$ cat config.mk
export PLATFORM = ihp-sg13g2
export DESIGN_NAME = expression_solver
export DESIGN_NICKNAME = d
export VERILOG_FILES = /design/src/rtl/expression_solver_pkg.sv /design/src/rtl/solver_alu.sv /design/src/rtl/expression_solver.sv
export SDC_FILE = /design/constraint.sdc
export NUM_CORES = 1
export LEC_CHECK = 0
export ABC_AREA = 1
export BUFFER_PORTS_ARGS = -buffer_cell sg13g2_buf_1
export CORE_UTILIZATION = 37
export CTS_BUF_LIST = sg13g2_buf_4 sg13g2_buf_8
export DETAILED_ROUTE_END_ITERATION = 6
export PLACE_DENSITY = 0.56
export SYNTH_ARGS = -nofsm -noshare
export SYNTH_HDL_FRONTEND = slang
export SYNTH_SLANG_ARGS = --single-unit
$ cat constraint.sdc
create_clock -name clk -period 9.9 [get_ports clk]
set_input_delay 1.98 -clock clk [delete_from_list [all_inputs] [get_ports clk]]
set_output_delay 1.98 -clock clk [all_outputs]
set_load 0.02 [all_outputs]
$ cat src/rtl/expression_solver_pkg.sv
// Shared types and widths for the quadratic expression solver.
package expression_solver_pkg;

   localparam int unsigned DATA_W = 16;
   localparam int unsigned X_W    = 8;

   typedef enum logic [2:0] {
      IDLE   = 3'd0,
      SQUARE = 3'd1,
      MUL_A  = 3'd2,
      MUL_B  = 3'd3,
      SUM1   = 3'd4,
      SUM2   = 3'd5,
      DONE   = 3'd6
   } state_e;

   typedef enum logic {
      ALU_MUL = 1'b0,
      ALU_ADD = 1'b1
   } alu_op_e;

endpackage

$ cat src/rtl/solver_alu.sv
// Shared arithmetic unit: 16x16 multiply with overflow, 16-bit add with carry.
module solver_alu
   import expression_solver_pkg::*;
(
   input  alu_op_e           op_i,
   input  logic [DATA_W-1:0] a_i,
   input  logic [DATA_W-1:0] b_i,
   output logic [DATA_W-1:0] y_c_o,
   output logic              ovf_c_o
);

   logic [2*DATA_W-1:0] prod;
   logic [DATA_W:0]     sum;

   // Both results are formed every cycle; the op code picks which one is used.
   always_comb begin
      prod = (2*DATA_W)'(a_i) * (2*DATA_W)'(b_i);
      sum  = (DATA_W+1)'(a_i) + (DATA_W+1)'(b_i);
      if (op_i == ALU_MUL) begin
         y_c_o   = prod[DATA_W-1:0];
         ovf_c_o = |prod[2*DATA_W-1:DATA_W];
      end else begin
         y_c_o   = sum[DATA_W-1:0];
         ovf_c_o = sum[DATA_W];
      end
   end

endmodule

$ cat src/rtl/expression_solver.sv
// Sequential evaluator of A*X*X + B*X + C using one shared ALU.
module expression_solver
   import expression_solver_pkg::*;
(
   input  logic              clk,
   input  logic              rst,
   input  logic              start,
   input  logic [X_W-1:0]    X,
   input  logic [DATA_W-1:0] A,
   input  logic [DATA_W-1:0] B,
   input  logic [DATA_W-1:0] C,
   output logic [DATA_W-1:0] result,
   output logic              zero,
   output logic              overflow,
   output logic              completed
);

   state_e            state_q, state_d;
   logic [X_W-1:0]    x_q, x_d;
   logic [DATA_W-1:0] a_q, a_d, b_q, b_d, c_q, c_d;
   logic [DATA_W-1:0] t_q, t_d, p_q, p_d, bx_q, bx_d, s_q, s_d;
   logic              ovf_q, ovf_d;
   logic [DATA_W-1:0] result_q, result_d;
   logic              zero_q, zero_d, overflow_q, overflow_d;
   logic              completed_q, completed_d;

   alu_op_e           alu_op;
   logic [DATA_W-1:0] alu_a, alu_b, alu_y;
   logic              alu_ovf;

   solver_alu u_alu (
      .op_i    (alu_op),
      .a_i     (alu_a),
      .b_i     (alu_b),
      .y_c_o   (alu_y),
      .ovf_c_o (alu_ovf)
   );

   // State, operand, intermediate and output registers.
   always_ff @(posedge clk) begin
      if (rst) begin
         state_q     <= IDLE;
         x_q         <= '0;
         a_q         <= '0;
         b_q         <= '0;
         c_q         <= '0;
         t_q         <= '0;
         p_q         <= '0;
         bx_q        <= '0;
         s_q         <= '0;
         ovf_q       <= 1'b0;
         result_q    <= '0;
         zero_q      <= 1'b0;
         overflow_q  <= 1'b0;
         completed_q <= 1'b0;
      end else begin
         state_q     <= state_d;
         x_q         <= x_d;
         a_q         <= a_d;
         b_q         <= b_d;
         c_q         <= c_d;
         t_q         <= t_d;
         p_q         <= p_d;
         bx_q        <= bx_d;
         s_q         <= s_d;
         ovf_q       <= ovf_d;
         result_q    <= result_d;
         zero_q      <= zero_d;
         overflow_q  <= overflow_d;
         completed_q <= completed_d;
      end
   end

   // Step sequencing: each state issues one ALU operation and stores its result.
   always_comb begin
      state_d     = state_q;
      x_d         = x_q;
      a_d         = a_q;
      b_d         = b_q;
      c_d         = c_q;
      t_d         = t_q;
      p_d         = p_q;
      bx_d        = bx_q;
      s_d         = s_q;
      ovf_d       = ovf_q;
      result_d    = result_q;
      zero_d      = zero_q;
      overflow_d  = overflow_q;
      completed_d = completed_q;
      alu_op      = ALU_MUL;
      alu_a       = '0;
      alu_b       = '0;

      case (state_q)
         IDLE: begin
            if (start) begin
               x_d     = X;
               a_d     = A;
               b_d     = B;
               c_d     = C;
               ovf_d   = 1'b0;
               state_d = SQUARE;
            end
         end
         SQUARE: begin
            // 255*255 fits in 16 bits, so no overflow is possible here.
            alu_a   = DATA_W'(x_q);
            alu_b   = DATA_W'(x_q);
            t_d     = alu_y;
            state_d = MUL_A;
         end
         MUL_A: begin
            alu_a   = a_q;
            alu_b   = t_q;
            p_d     = alu_y;
            ovf_d   = ovf_q | alu_ovf;
            state_d = MUL_B;
         end
         MUL_B: begin
            alu_a   = b_q;
            alu_b   = DATA_W'(x_q);
            bx_d    = alu_y;
            ovf_d   = ovf_q | alu_ovf;
            state_d = SUM1;
         end
         SUM1: begin
            alu_op  = ALU_ADD;
            alu_a   = p_q;
            alu_b   = bx_q;
            s_d     = alu_y;
            ovf_d   = ovf_q | alu_ovf;
            state_d = SUM2;
         end
         SUM2: begin
            alu_op      = ALU_ADD;
            alu_a       = s_q;
            alu_b       = c_q;
            ovf_d       = ovf_q | alu_ovf;
            result_d    = alu_y;
            zero_d      = (alu_y == '0);
            overflow_d  = ovf_q | alu_ovf;
            completed_d = 1'b1;
            state_d     = DONE;
         end
         DONE: begin
            // Holding here while start stays high keeps one request to one run.
            if (!start) begin
               completed_d = 1'b0;
               state_d     = IDLE;
            end
         end
         default: begin
            state_d = IDLE;
         end
      endcase
   end

   assign result    = result_q;
   assign zero      = zero_q;
   assign overflow  = overflow_q;
   assign completed = completed_q;

endmodule

Word-level counts from Yosys, hierarchy flattened. Index checks and enable logic that the tools add are counted. Widths: inputs -> output; s select.

Logic and storage cells: 49. Output and inout port bits: 19. Register bits: 143.

Mux-type cells: 12. Bitwise logic cells: 1. Multiply operators: 1. Eq/ne operators: 8. Reductions and logical operators: 12. Add/subtract/negate cells: 1.

Operators by type and width (number): $pmux 16 s5 (1); $pmux 16 s4 (1); $mul 16x16->32 (1); $pmux 3 s7 (1); $add 16x16->17 (1); $logic_not 16->1 (1); $mux 16 (1); $reduce_or 16->1 (1); $eq 3x3->1 const B (3); $reduce_and 2->1 (4); $eq 3x2->1 const B (2); $mux 3 (2); $mux 1 (4); $ne 2x2->1 const B (2); $pmux 1 s2 (2); $reduce_bool 2->1 (2); $reduce_or 2->1 (2); $reduce_or 4->1 (1); $eq 3x1->1 const B (1); $logic_not 3->1 (1); $or 1x1->1 (1).

Longest topological paths before layout. Gate-level depths: netlist (run 1).

Word-level depth: 8. Depth in mapped cells: 65. Mapped depth without buffers: 60.

Hierarchy. Synthesis (run 1) repeated with hierarchy kept, for this count alone.

Cells, all modules: 2672. Area, all modules: 30711.6 µm².

Modules (own cells, without submodules): solver_alu (cells each 1954, instances 1, area each 18658.6 µm²); expression_solver (cells each 718, instances 1, area each 12053.1 µm²).

Worst setup path before layout (run 1). OpenSTA, ideal clock, no wires.

Path kind: reg2reg. Start point: register state_q[1]. End point: register ovf_q. Setup time: 120 ps. Clock period less this slack: 4069 ps. Stages on the path, launching flop included: 50. Arrival: 3949 ps. Path slack: 5831 ps. Data required time: 9780 ps. Buffers on the path: 8. Cells stage by stage: dfrbpq_1 -> buf_16 -> inv_16 -> nand2_2 -> buf_8 -> nor2_2 -> buf_8 -> buf_16 -> buf_16 -> buf_16 -> nand2_1 -> and3_1 -> buf_1 -> buf_4 -> nor2_1 -> xor2_1 -> xnor2_1 -> xnor2_1 -> [... 14 more ...] -> nand2_2 -> nand3_1 -> nand2_2 -> nand2_1 -> nand2_1 -> nand2_1 -> nor2_2 -> nand2_2 -> nor2b_2 -> nand2_2 -> nor2b_2 -> nand2_2 -> nor2b_2 -> nand2_2 -> nand2_2 -> nand2_2 -> nand2_2 -> a21oi_2.

Cells in the longest elaborated chain, start to end: 8.

Ends and longest elaborated chain: start, declared (RTL line expression_solver.sv:18) `state_e state_q, state_d;`; start signal, assigned (RTL line expression_solver.sv:57) `state_q <= state_d;`; $eq 3x2->1 / $eq 3x1->1 (equally long branches) (RTL line expression_solver.sv:94) `case (state_q)`; $reduce_or 2->1 (no line); $pmux 16 s4 (RTL line expression_solver.sv:94); $mul 16x16->32 (RTL line solver_alu.sv:17) `prod = (2*DATA_W)'(a_i) * (2*DATA_W)'(b_i);`; $reduce_or 16->1 (RTL line solver_alu.sv:21) `ovf_c_o = |prod[2*DATA_W-1:DATA_W];`; $mux 1 (RTL line solver_alu.sv:19) `if (op_i == ALU_MUL) begin`; $or 1x1->1; $pmux 1 s2 (RTL line expression_solver.sv:94); end signal, assigned (RTL line expression_solver.sv:66) `ovf_q <= ovf_d;`; end, declared (RTL line expression_solver.sv:22) `logic ovf_q, ovf_d;`.

Parallel ways exist; a longest one is shown, timed or not. A chain may end at the register's enable or synchronous reset.

Worst setup path in the final report (run 1). Same ends and word-level chain as after synthesis.

==> key figures, run 1 <==
Timing
  – Worst slew pin tran: 0.7618 ns
  – Final setup TNS: 0 ns
  – Setup violators final: 0
  – RSZ-0062 raised after global routing: no
  – Max-slew violation count: 0
  – Fmax: 165.5 MHz
  – Skew final: 0.006213 ns
  – Pins over their fanout limit: 1
  – Rel. slew slack: 0.6962
  – Fin. Hold Viols: 0
  – Min Clock Period, post-route: 6.041 ns
  – Final worst-path cycle share: 0.6102

Job
  – Max-cap violations: 0

Floorplanning
  – Die Width: 327.2 µm
  – Core Area: 83840 µm²
  – Die ar.: 107100 µm²
  – Tapcells: 0
  – Row Count: 76
  – IO Pins: 78
  – Initial Util: 0.3768
  – Die H: 327.2 µm

Global routing
  – Total GRT Usage: 0.08588
  – Initial antenna violation count: 0
  – First-pass GRT wire length: 110000 µm
  – Overflow after GRT: 0
  – Vias in the first global route: 16938
  – Largest net degree at the start of global routing: 17

Power and ir drop
  – Sequential share of power: 0.512
  – Int Pwr: 1308 µW
  – Net Sw Frac: 0.2404
  – PwrDens: 51.69 nW/µm²
  – Lkg Pwr: 3.238 µW
  – Gate power share: 0.162
  – Clock power frac: 0.326
  – Worst vdd ir: 1534 µV
  – Net Switching: 415.0 µW

Setup path
  – Startpoint Class: register
  – Setup CP Type: register to register
  – Critical path capture point type: register
  – Worst Path Buf+Inv: 11
  – Data required, critical path: 10.07 ns
  – Crit path DAT: 6.21 ns
  – Crit-path slowest cell: dfrbpq_1
  – Worst path max stage delay: 0.38 ns
  – Critical path peak fanout: 8
  – Crit path top cell by count: buf_1
  – CP delay by family, top: simple AND/OR/NAND/NOR gates

Logic synthesis
  – Dominant cell type by area after synthesis: dfrbpq_1
  – Post-synth cell types: 39
  – Top post-synthesis cells by area: dfrbpq_1, xor2_1, nand2_1
  – Area share of the largest cell type after synthesis: 0.2217
  – Post-synthesis sequential area ratio: 0.2217
  – Synthesis-stage register bit count: 143
  – Synth Area per Inst: 11.64 µm²
  – Mapped cell area: 31590 µm²
  – Synth warn: 1
  – Syn Inst Count: 2714
  – Top_reg_cell synth: dfrbpq_1

Clock network
  – Setup Fix Bufs, Post-CTS: 0
  – CTS Root Cell: buf_8
  – Skew-Pair Late Insertion Delay: 0.30 ns
  – Cts bufs inserted: 49
  – Number of H-tree levels: 5
  – Clock slew at reported path FFs: 0.03 ns
  – Clock Tree Buf Depth: 3
  – Hold buffer count at cts: 0
  – CTS tree: done
  – CTS Sinks: 143
  – Post-CTS sizing: 0

Finish
  – Ant diodes: 0
  – Final core occ: 0.3983
  – Layout Nets: 3025
  – Fraction of layout cells with a size suffix above 1: 0.07922
  – Commonest non-fill, non-tap cells in the layout: nand2_1, nor2_1, a21oi_1
  – Most common cell after layout, fill and taps aside: nand2_1
  – Fillers: 5614
  – Area growth syn-to-layout: 5.691%

Status
  – Status: complete, but fails checks
  – Failing checks: max-fanout violations

Detailed routing
  – Initial drt markers: 865
  – Vias: 16994
  – Detailed Route WL: 70830 µm
  – DR DRC count: 0
  – Final ANT Viol Nets: 0
  – WL/cell: 23.78 µm
  – 1st-pass router iterations: 5
  – Via density per instance: 5.705

Hold path
  – HP Class: register to register

Placement
  – Port Buffers: 77
  – Gp weighted congestion: 0.5202
  – Placed wire-length estimate: 60000 µm
cell usage after synthesis, types with 30 or more instances:
master and instances:
a21o_1 32, a21oi_1 272, and2_1 42, buf_1 60
buf_8 30, dfrbpq_1 143, inv_1 248, nand2_1 427
nand2_2 105, nand2b_1 62, nand3_1 132, nor2_1 301
nor2b_1 66, o21ai_1 198, xnor2_1 178, xor2_1 219
stage by stage:
stage | cells | area (µm²) | hold slack (ns) | worst slack, ns | total power [µW]
2_1_floorplan | 2856 | 32620 | 0.2651 | 5.831 | 1106
4_1_cts | 2979 | 33390 | 0.2902 | 3.732 | 1727
6_report | 2979 | 33390 | 0.2878 | 3.859 | 1726
5_1_grt | 2979 | 33390 | 0.3003 | 3.061 | 1792
3_3_place_gp | 2915 | 32150 | 0.2789 | 3.876 | 1164
3_5_place_dp | 2915 | 32150 | 0.2823 | 3.768 | 1168
worst register-to-register path: cells and delay by family (launching register included):
kind                   cells  stage delay, ns
buffers and inverters     11            1.64
flip-flops                 1            0.38
AND/OR/NAND/NOR           27            2.51
XOR/XNOR                   6            0.94
AO/OA/AOI/OAI              4            0.46
cell type report:
type                       instances  area [µm²]  share of cell area
clock buffer                      49        1156             0.03461
clock inverter                    15       81.65            0.002445
inverter                         269        1580             0.04733
multi-input combinational       2158       21070              0.6308
sequential                       143        7005              0.2098
tie                              143        1038             0.03108
timing repair buffer             202        1466             0.04390
per-layer routing:
metal,global-route usage,wire [µm]
Metal3,0.1435,32430
Metal2,0.2036,35920
Metal4,0.001664,2481
Metal5,0,1
state kept, by name, summed over array words and instances, names as in the netlist:
| register | flops |
|---|---|
| state_q | 3 |
| s_q | 16 |
| a_q | 16 |
| b_q | 16 |
| t_q | 16 |
| ovf_q | 1 |
| x_q | 8 |
| bx_q | 16 |
| result | 16 |
| zero | 1 |
| p_q | 16 |
| completed | 1 |
| overflow | 1 |
| c_q | 16 |
worst paths after layout:
kind / to / depth (start not counted) / slack (ns) / startpoint
min: c_q[12] / 2 / 0.29 / c_q[12]
min reg2reg: c_q[12] / 2 / 0.29 / c_q[12]
max reg2reg: ovf_q / 48 / 3.86 / state_q[1]
max: ovf_q / 48 / 3.86 / state_q[1]
power groups by stage:
| stage | Combinational [µW] | Sequential (µW) | Clock (µW) |
|---|---|---|---|
| 3_5_place_dp | 277 | 891 | 0 |
| 2_1_floorplan | 225 | 881 | 0 |
| 6_report | 280 | 884 | 562 |
| 3_3_place_gp | 273 | 891 | 0 |
| 4_1_cts | 279 | 885 | 563 |
| 5_1_grt | 313 | 889 | 589 |
kinds of logic after synthesis:
family          count (synthesis)  synth area share
compound gates                536            0.1608
buf+inv                       412            0.1113
simple gates                 1225            0.3236
other cells                     1         0.0002297
xor+xnor                      397            0.1824
flops                         143            0.2217
(Power assumes the default switching activity.)
==> inputs of run 2 (changes only) <==
clock period = 6.26 ns   (was 9.9 ns; I/O delays follow)
==> key figures, run 2 (synthesis gave the netlist of run 1 again) <==
Status
  – Status: complete, but fails checks
  – Failing checks: max-fanout violations

Timing
  – Rel. slew slack: 0.7591 (+0.06294)
  – Fmax: 181.5 MHz (+9.6%)
  – Final setup TNS: 0 ns (unchanged)
  – Final worst-path cycle share: 0.8801 (+0.2700)
  – Pins over their fanout limit: 1 (unchanged)
  – Min Clock Period, post-route: 5.510 ns (-0.5311 ns)
  – Final WS setup: 0.7505 ns (-3.109 ns)
  – Max-slew violation count: 0 (unchanged)
  – Setup violators final: 0 (unchanged)
  – Fin. Hold Viols: 0 (unchanged)
  – RSZ-0062 raised after global routing: no
  – Skew final: 0.006396 ns (+0.0001828 ns)
  – Worst slew pin tran: 0.6040 ns (-0.1578 ns)
  – Worst Hold Margin: 0.2845 ns (-0.003293 ns)

Setup path
  – Reg2Reg Depth: 45 (-6.3%)
  – Crit-path slowest cell: dfrbpq_1
  – FF-to-FF setup slack: 0.75 ns (-3.11 ns)
  – Reg-to-reg critical path endpoint: ovf_q
  – Crit path from: state_q[1]
  – Worst path max stage delay: 0.40 ns (+0.02 ns)
  – Critical path capture point type: register
  – R2R Path Start: state_q[1]
  – Crit path DAT: 5.69 ns (-0.52 ns)
  – Startpoint Class: register
  – Worst setup path end: ovf_q
  – Data required, critical path: 6.44 ns (-3.63 ns)
  – Setup CP Type: register to register
  – Critical path peak fanout: 8 (unchanged)

Global routing
  – Total GRT Usage: 0.08542 (-0.0004583)
  – First-pass GRT wire length: 109400 µm (-0.54%)
  – Largest net degree at the start of global routing: 17 (unchanged)
  – Vias in the first global route: 17012 (+0.44%)
  – Overflow after GRT: 0 (unchanged)
  – Initial antenna violation count: 0 (unchanged)

Job
  – Max-cap violations: 0 (unchanged)

Clock network
  – CTS Root Cell: buf_8
  – Number of H-tree levels: 5 (unchanged)
  – Cts bufs inserted: 49 (unchanged)
  – Clock slew at reported path FFs: 0.03 ns (about the same)
  – Hold buffer count at cts: 0 (unchanged)
  – Clock Tree Buf Depth: 3 (unchanged)
  – CTS Sinks: 143 (unchanged)
  – CTS tree: done
  – Skew-Pair Late Insertion Delay: 0.31 ns (about the same)

Detailed routing
  – Via density per instance: 5.658 (-0.81%)
  – 1st-pass router iterations: 5 (unchanged)
  – Initial drt markers: 846 (-2.2%)
  – DR DRC count: 0 (unchanged)
  – Wire length on Metal2: 34650 µm (-3.5%)
  – WL Metal4: 2372 µm (-4.4%)
  – Metal3 Wirelength: 33270 µm (+2.6%)
  – Vias: 16935 (-0.35%)
  – WL/cell: 23.50 µm (-1.2%)
  – Final ANT Viol Nets: 0 (unchanged)
  – Detailed Route WL: 70330 µm (-0.70%)

Placement
  – Placed wire-length estimate: 60130 µm (+0.21%)
  – Gp weighted congestion: 0.5158 (-0.85%)
  – Placed Cells: 2928 (+0.45%)
  – DP Worst Slack: 0.4845 ns (-3.284 ns)
  – Port Buffers: 77 (unchanged)

Hold path
  – HP Class: register to register

Power and ir drop
  – Lkg Pwr: 3.241 µW (+0.10%)
  – PwrDens: 81.55 nW/µm² (+58%)
  – Worst vdd ir: 4255 µV (+180%)

Finish
  – Storage cell area: 7005 µm² (unchanged)
  – Commonest non-fill, non-tap cells in the layout: nand2_1, nor2_1, a21oi_1
  – Area growth syn-to-layout: 6.093%
  – Fraction of layout cells with a size suffix above 1: 0.08086 (+0.001634)
  – Layout Nets: 3039 (+0.46%)
  – Fillers: 5568 (-0.82%)
  – Most common cell after layout, fill and taps aside: nand2_1
  – Ant diodes: 0 (unchanged)
  – Area of the multi-input gates: 21080 µm² (about the same)
  – Final std cells w/o fill: 2993 (+0.47%)

Floorplanning
  – Die ar.: 107100 µm² (unchanged)
  – Row Count: 76 (unchanged)
  – Die Width: 327.2 µm (unchanged)
  – Core Area: 83840 µm² (unchanged)
  – Tapcells: 0 (unchanged)
  – Initial Util: 0.3768 (unchanged)
  – Die H: 327.2 µm (unchanged)
  – IO Pins: 78 (unchanged)
==> run 2: power by group <==
group	total [µW]	switching, µW	internal, µW
combinational	445	313	132
sequential	1400	39.5	1360
clock	888	306	579
total	2730	659	2070
==> run 2: worst max-delay path, delay by kind of cell (launching register included) <==
family / cells / cell delay (ns)
XOR/XNOR: 8 / 1.29
AND/OR/NAND/NOR: 26 / 2.31
AO/OA/AOI/OAI: 3 / 0.31
flip-flops: 1 / 0.40
buffers and inverters: 8 / 1.05
==> run 2: layer usage <==
metal   vias up  global-route usage  part of all wire
Metal1     9076                   -                 -
Metal2     7523              0.1956              0.49
Metal3      328              0.1476              0.47
Metal4        8            0.002495             0.034
Metal5        -                   0           0.00048
==> run 2: final cells by class <==
type	instances	share of cell area
clock inverters	15	0.002436
repair buffers	216	0.04720
clock buffers	49	0.03448
tie cells	143	0.03096
multi-input cells	2158	0.6288
flip-flops and latches	143	0.2090
inverters	269	0.04715
==> run 2: metrics by stage <==
stage	total power [µW]	area [µm²]	util
2_1_floorplan	1748	32620	-
5_1_grt	2845	33520	0.3998
6_report	2733	33520	0.3998
4_1_cts	2737	33490	0.3995
3_5_place_dp	1852	32260	0.3847
3_3_place_gp	1846	32260	0.3847
==> run 2: worst min path at each step <==
stage	start	end	slack, ns	cells past startpoint
after floorplan	t_q[1]	t_q[1]	0.27	1
after global placement	t_q[1]	t_q[1]	0.28	1
after detailed placement	t_q[1]	t_q[1]	0.28	1
after CTS	t_q[1]	t_q[1]	0.29	1
after global routing	t_q[1]	t_q[1]	0.29	1
final	t_q[1]	t_q[1]	0.28	1
==> run 2: repair_timing <==
action                                  in CTS  in global routing
hold endpoints to repair                     0                  0
resized for setup                            0                  1
setup buffers                                0                  1
endpoints found under the setup margin       0                  1
==> inputs of run 3 (changes only) <==
CORE_ASPECT_RATIO = 1.5   (was default)
CORE_MARGIN = 20   (was default)
==> key figures, run 3 (synthesis gave the netlist of run 1 again) <==
Setup path
  – Crit-path slowest cell: dfrbpq_1
  – Setup CP Type: register to register
  – Crit path top cell by count: nand2_2
  – FF-to-FF setup slack: 0.64 ns (-0.11 ns)
  – Reg-to-reg critical path endpoint: ovf_q
  – Reg2Reg Depth: 46 (+2.2%)
  – Data required, critical path: 6.44 ns (about the same)
  – Crit path from: state_q[1]
  – Critical path peak fanout: 8 (unchanged)
  – R2R Path Start: state_q[1]
  – Critical path capture point type: register
  – Crit path DAT: 5.80 ns (+0.11 ns)
  – Worst path max stage delay: 0.40 ns (about the same)
  – Startpoint Class: register

Detailed routing
  – Final ANT Viol Nets: 0 (unchanged)
  – Initial drt markers: 1077 (+27%)
  – 1st-pass router iterations: 5 (unchanged)
  – WL/cell: 26.21 µm (+12%)
  – DR DRC count: 0 (unchanged)
  – Vias: 17585 (+3.8%)
  – Detailed Route WL: 78410 µm (+11%)
  – Via density per instance: 5.879 (+3.9%)

Status
  – Failing checks: max-fanout violations
  – Status: complete, but fails checks

Timing
  – Fin. Hold Viols: 0 (unchanged)
  – Pins over their fanout limit: 1 (unchanged)
  – Final setup TNS: 0 ns (unchanged)
  – Setup violators final: 0 (unchanged)
  – Fmax: 177.9 MHz (-2.0%)
  – Rel. slew slack: 0.7303 (-0.02880)
  – RSZ-0062 raised after global routing: no
  – Min Clock Period, post-route: 5.620 ns (+0.1104 ns)
  – Skew final: 0.01058 ns (+0.004179 ns)
  – Final worst-path cycle share: 0.8978 (+0.01764)
  – Worst slew pin tran: 0.6762 ns (+0.07222 ns)
  – Final WS setup: 0.6401 ns (-0.1104 ns)
  – Max-slew violation count: 0 (unchanged)

Clock network
  – CTS Root Cell: buf_8
  – Post-CTS sizing: 0 (unchanged)
  – CTS Sinks: 143 (unchanged)
  – Skew-Pair Late Insertion Delay: 0.31 ns (about the same)
  – Setup Fix Bufs, Post-CTS: 0 (unchanged)
  – Cts bufs inserted: 49 (unchanged)
  – CTS tree: done
  – Clock slew at reported path FFs: 0.03 ns (about the same)
  – Clock Tree Buf Depth: 3 (unchanged)
  – Hold buffer count at cts: 0 (unchanged)
  – Number of H-tree levels: 5 (unchanged)

Finish
  – Fin area: 33490 µm² (about the same)
  – Final core occ: 0.4002 (about the same)
  – Ant diodes: 0 (unchanged)
  – Final std cells w/o fill: 2991 (-0.067%)
  – Fraction of layout cells with a size suffix above 1: 0.08024 (-0.0006146)
  – Commonest non-fill, non-tap cells in the layout: nand2_1, nor2_1, a21oi_1
  – Area growth syn-to-layout: 6.007% (about the same)
  – Most common cell after layout, fill and taps aside: nand2_1
  – Fillers: 5615 (+0.84%)
  – Layout Nets: 3037 (-0.066%)

Placement
  – DP Area: 32250 µm² (about the same)
  – Port Buffers: 77 (unchanged)
  – Placed Cells: 2927 (-0.034%)
  – Placed wire-length estimate: 67160 µm (+12%)
  – DP Worst Slack: 0.6745 ns (+0.1899 ns)
  – Gp weighted congestion: 0.5283 (+2.4%)

Power and ir drop
  – Int Pwr: 2071 µW (about the same)
  – Lkg Pwr: 3.222 µW (-0.60%)
  – Clock power frac: 0.323 (-0.002)
  – Net Sw Frac: 0.2456 (+0.004612)
  – PwrDens: 82.11 nW/µm² (+0.68%)
  – Gate power share: 0.166 (+0.003)
  – Net Switching: 675.5 µW (+2.5%)
  – Worst vdd ir: 2604 µV (-39%)
  – Sequential share of power: 0.511 (about the same)

Floorplanning
  – Die H: 397.9 µm (+22%)
  – Core Area: 83690 µm² (-0.17%)
  – IO Pins: 78 (unchanged)
  – Die ar.: 110800 µm² (+3.5%)
  – Tapcells: 0 (unchanged)
  – Row Count: 93 (+22%)
  – Initial Util: 0.3775 (+0.0006536)
  – Die Width: 278.6 µm (-15%)

Global routing
  – Total GRT Usage: 0.09190 (+0.006476)
  – First-pass GRT wire length: 117200 µm (+7.2%)
  – Vias in the first global route: 16706 (-1.8%)
  – Overflow after GRT: 0 (unchanged)
  – Initial antenna violation count: 0 (unchanged)
  – Largest net degree at the start of global routing: 17 (unchanged)

Hold path
  – Worst hold stages: 1 (unchanged)
  – Worst hold path startpoint: t_q[1]
  – Hold endpoint: t_q[1]
  – HP Class: register to register

Job
  – Max-cap violations: 0 (unchanged)
[run 3: cell count changes in the layout (fill, tap and decap cells not counted)]
| cell | previous run | this run |
|---|---|---|
| nor4_2 | 1 | 0 |
| nor4_1 | 1 | 2 |
| buf_1 | 211 | 210 |
| buf_2 | 4 | 3 |
[run 3: stage by stage]
stage	power (µW)	hold WS, ns
after detailed placement	1869	0.2790
after global routing	2858	0.3112
after floorplan	1748	0.2651
after CTS	2753	0.2868
final	2750	0.2850
after global placement	1863	0.2747
[run 3: cell type report]
type | instances | area, µm² | area share
sequential | 143 | 7005 | 0.2092
timing repair buffer | 214 | 1566 | 0.04675
clock buffer | 49 | 1156 | 0.03451
clock inverter | 15 | 81.65 | 0.002438
tie | 143 | 1038 | 0.03099
multi-input combinational | 2158 | 21070 | 0.6290
inverter | 269 | 1580 | 0.04719
[run 3: critical path, delay by kind of cell (launching register included)]
kind / cells / cell delay [ns]
AOI/OAI and AO/OA: 1 / 0.05
DFF: 1 / 0.40
buffers and inverters: 5 / 0.88
and+or+nand+nor: 28 / 2.31
xor gates and xnor gates: 12 / 1.87
[run 3: routing by layer]
metal | wire length [µm] | vias to the layer above | track usage
Metal5 | 42 | - | 0
Metal4 | 6354 | 2 | 0.01065
Metal3 | 27980 | 607 | 0.1189
Metal2 | 44030 | 7889 | 0.2523
Metal1 | - | 9087 | -
[run 3: power by group through the flow]
stage                     Combinational, µW  Sequential [µW]  Clock, µW
after global placement                  448             1420          0
after detailed placement                453             1420          0
final                                   457             1400        889
after CTS                               455             1410        892
after global routing                    510             1410        937
after floorplan                         356             1390          0
[run 3: worst max-delay path by stage]
stage | end | depth (start not counted)
finish | ovf_q | 46
global route | ovf_q | 49
detailed placement | ovf_q | 46
global placement | ovf_q | 46
CTS | ovf_q | 46
floorplan | ovf_q | 49
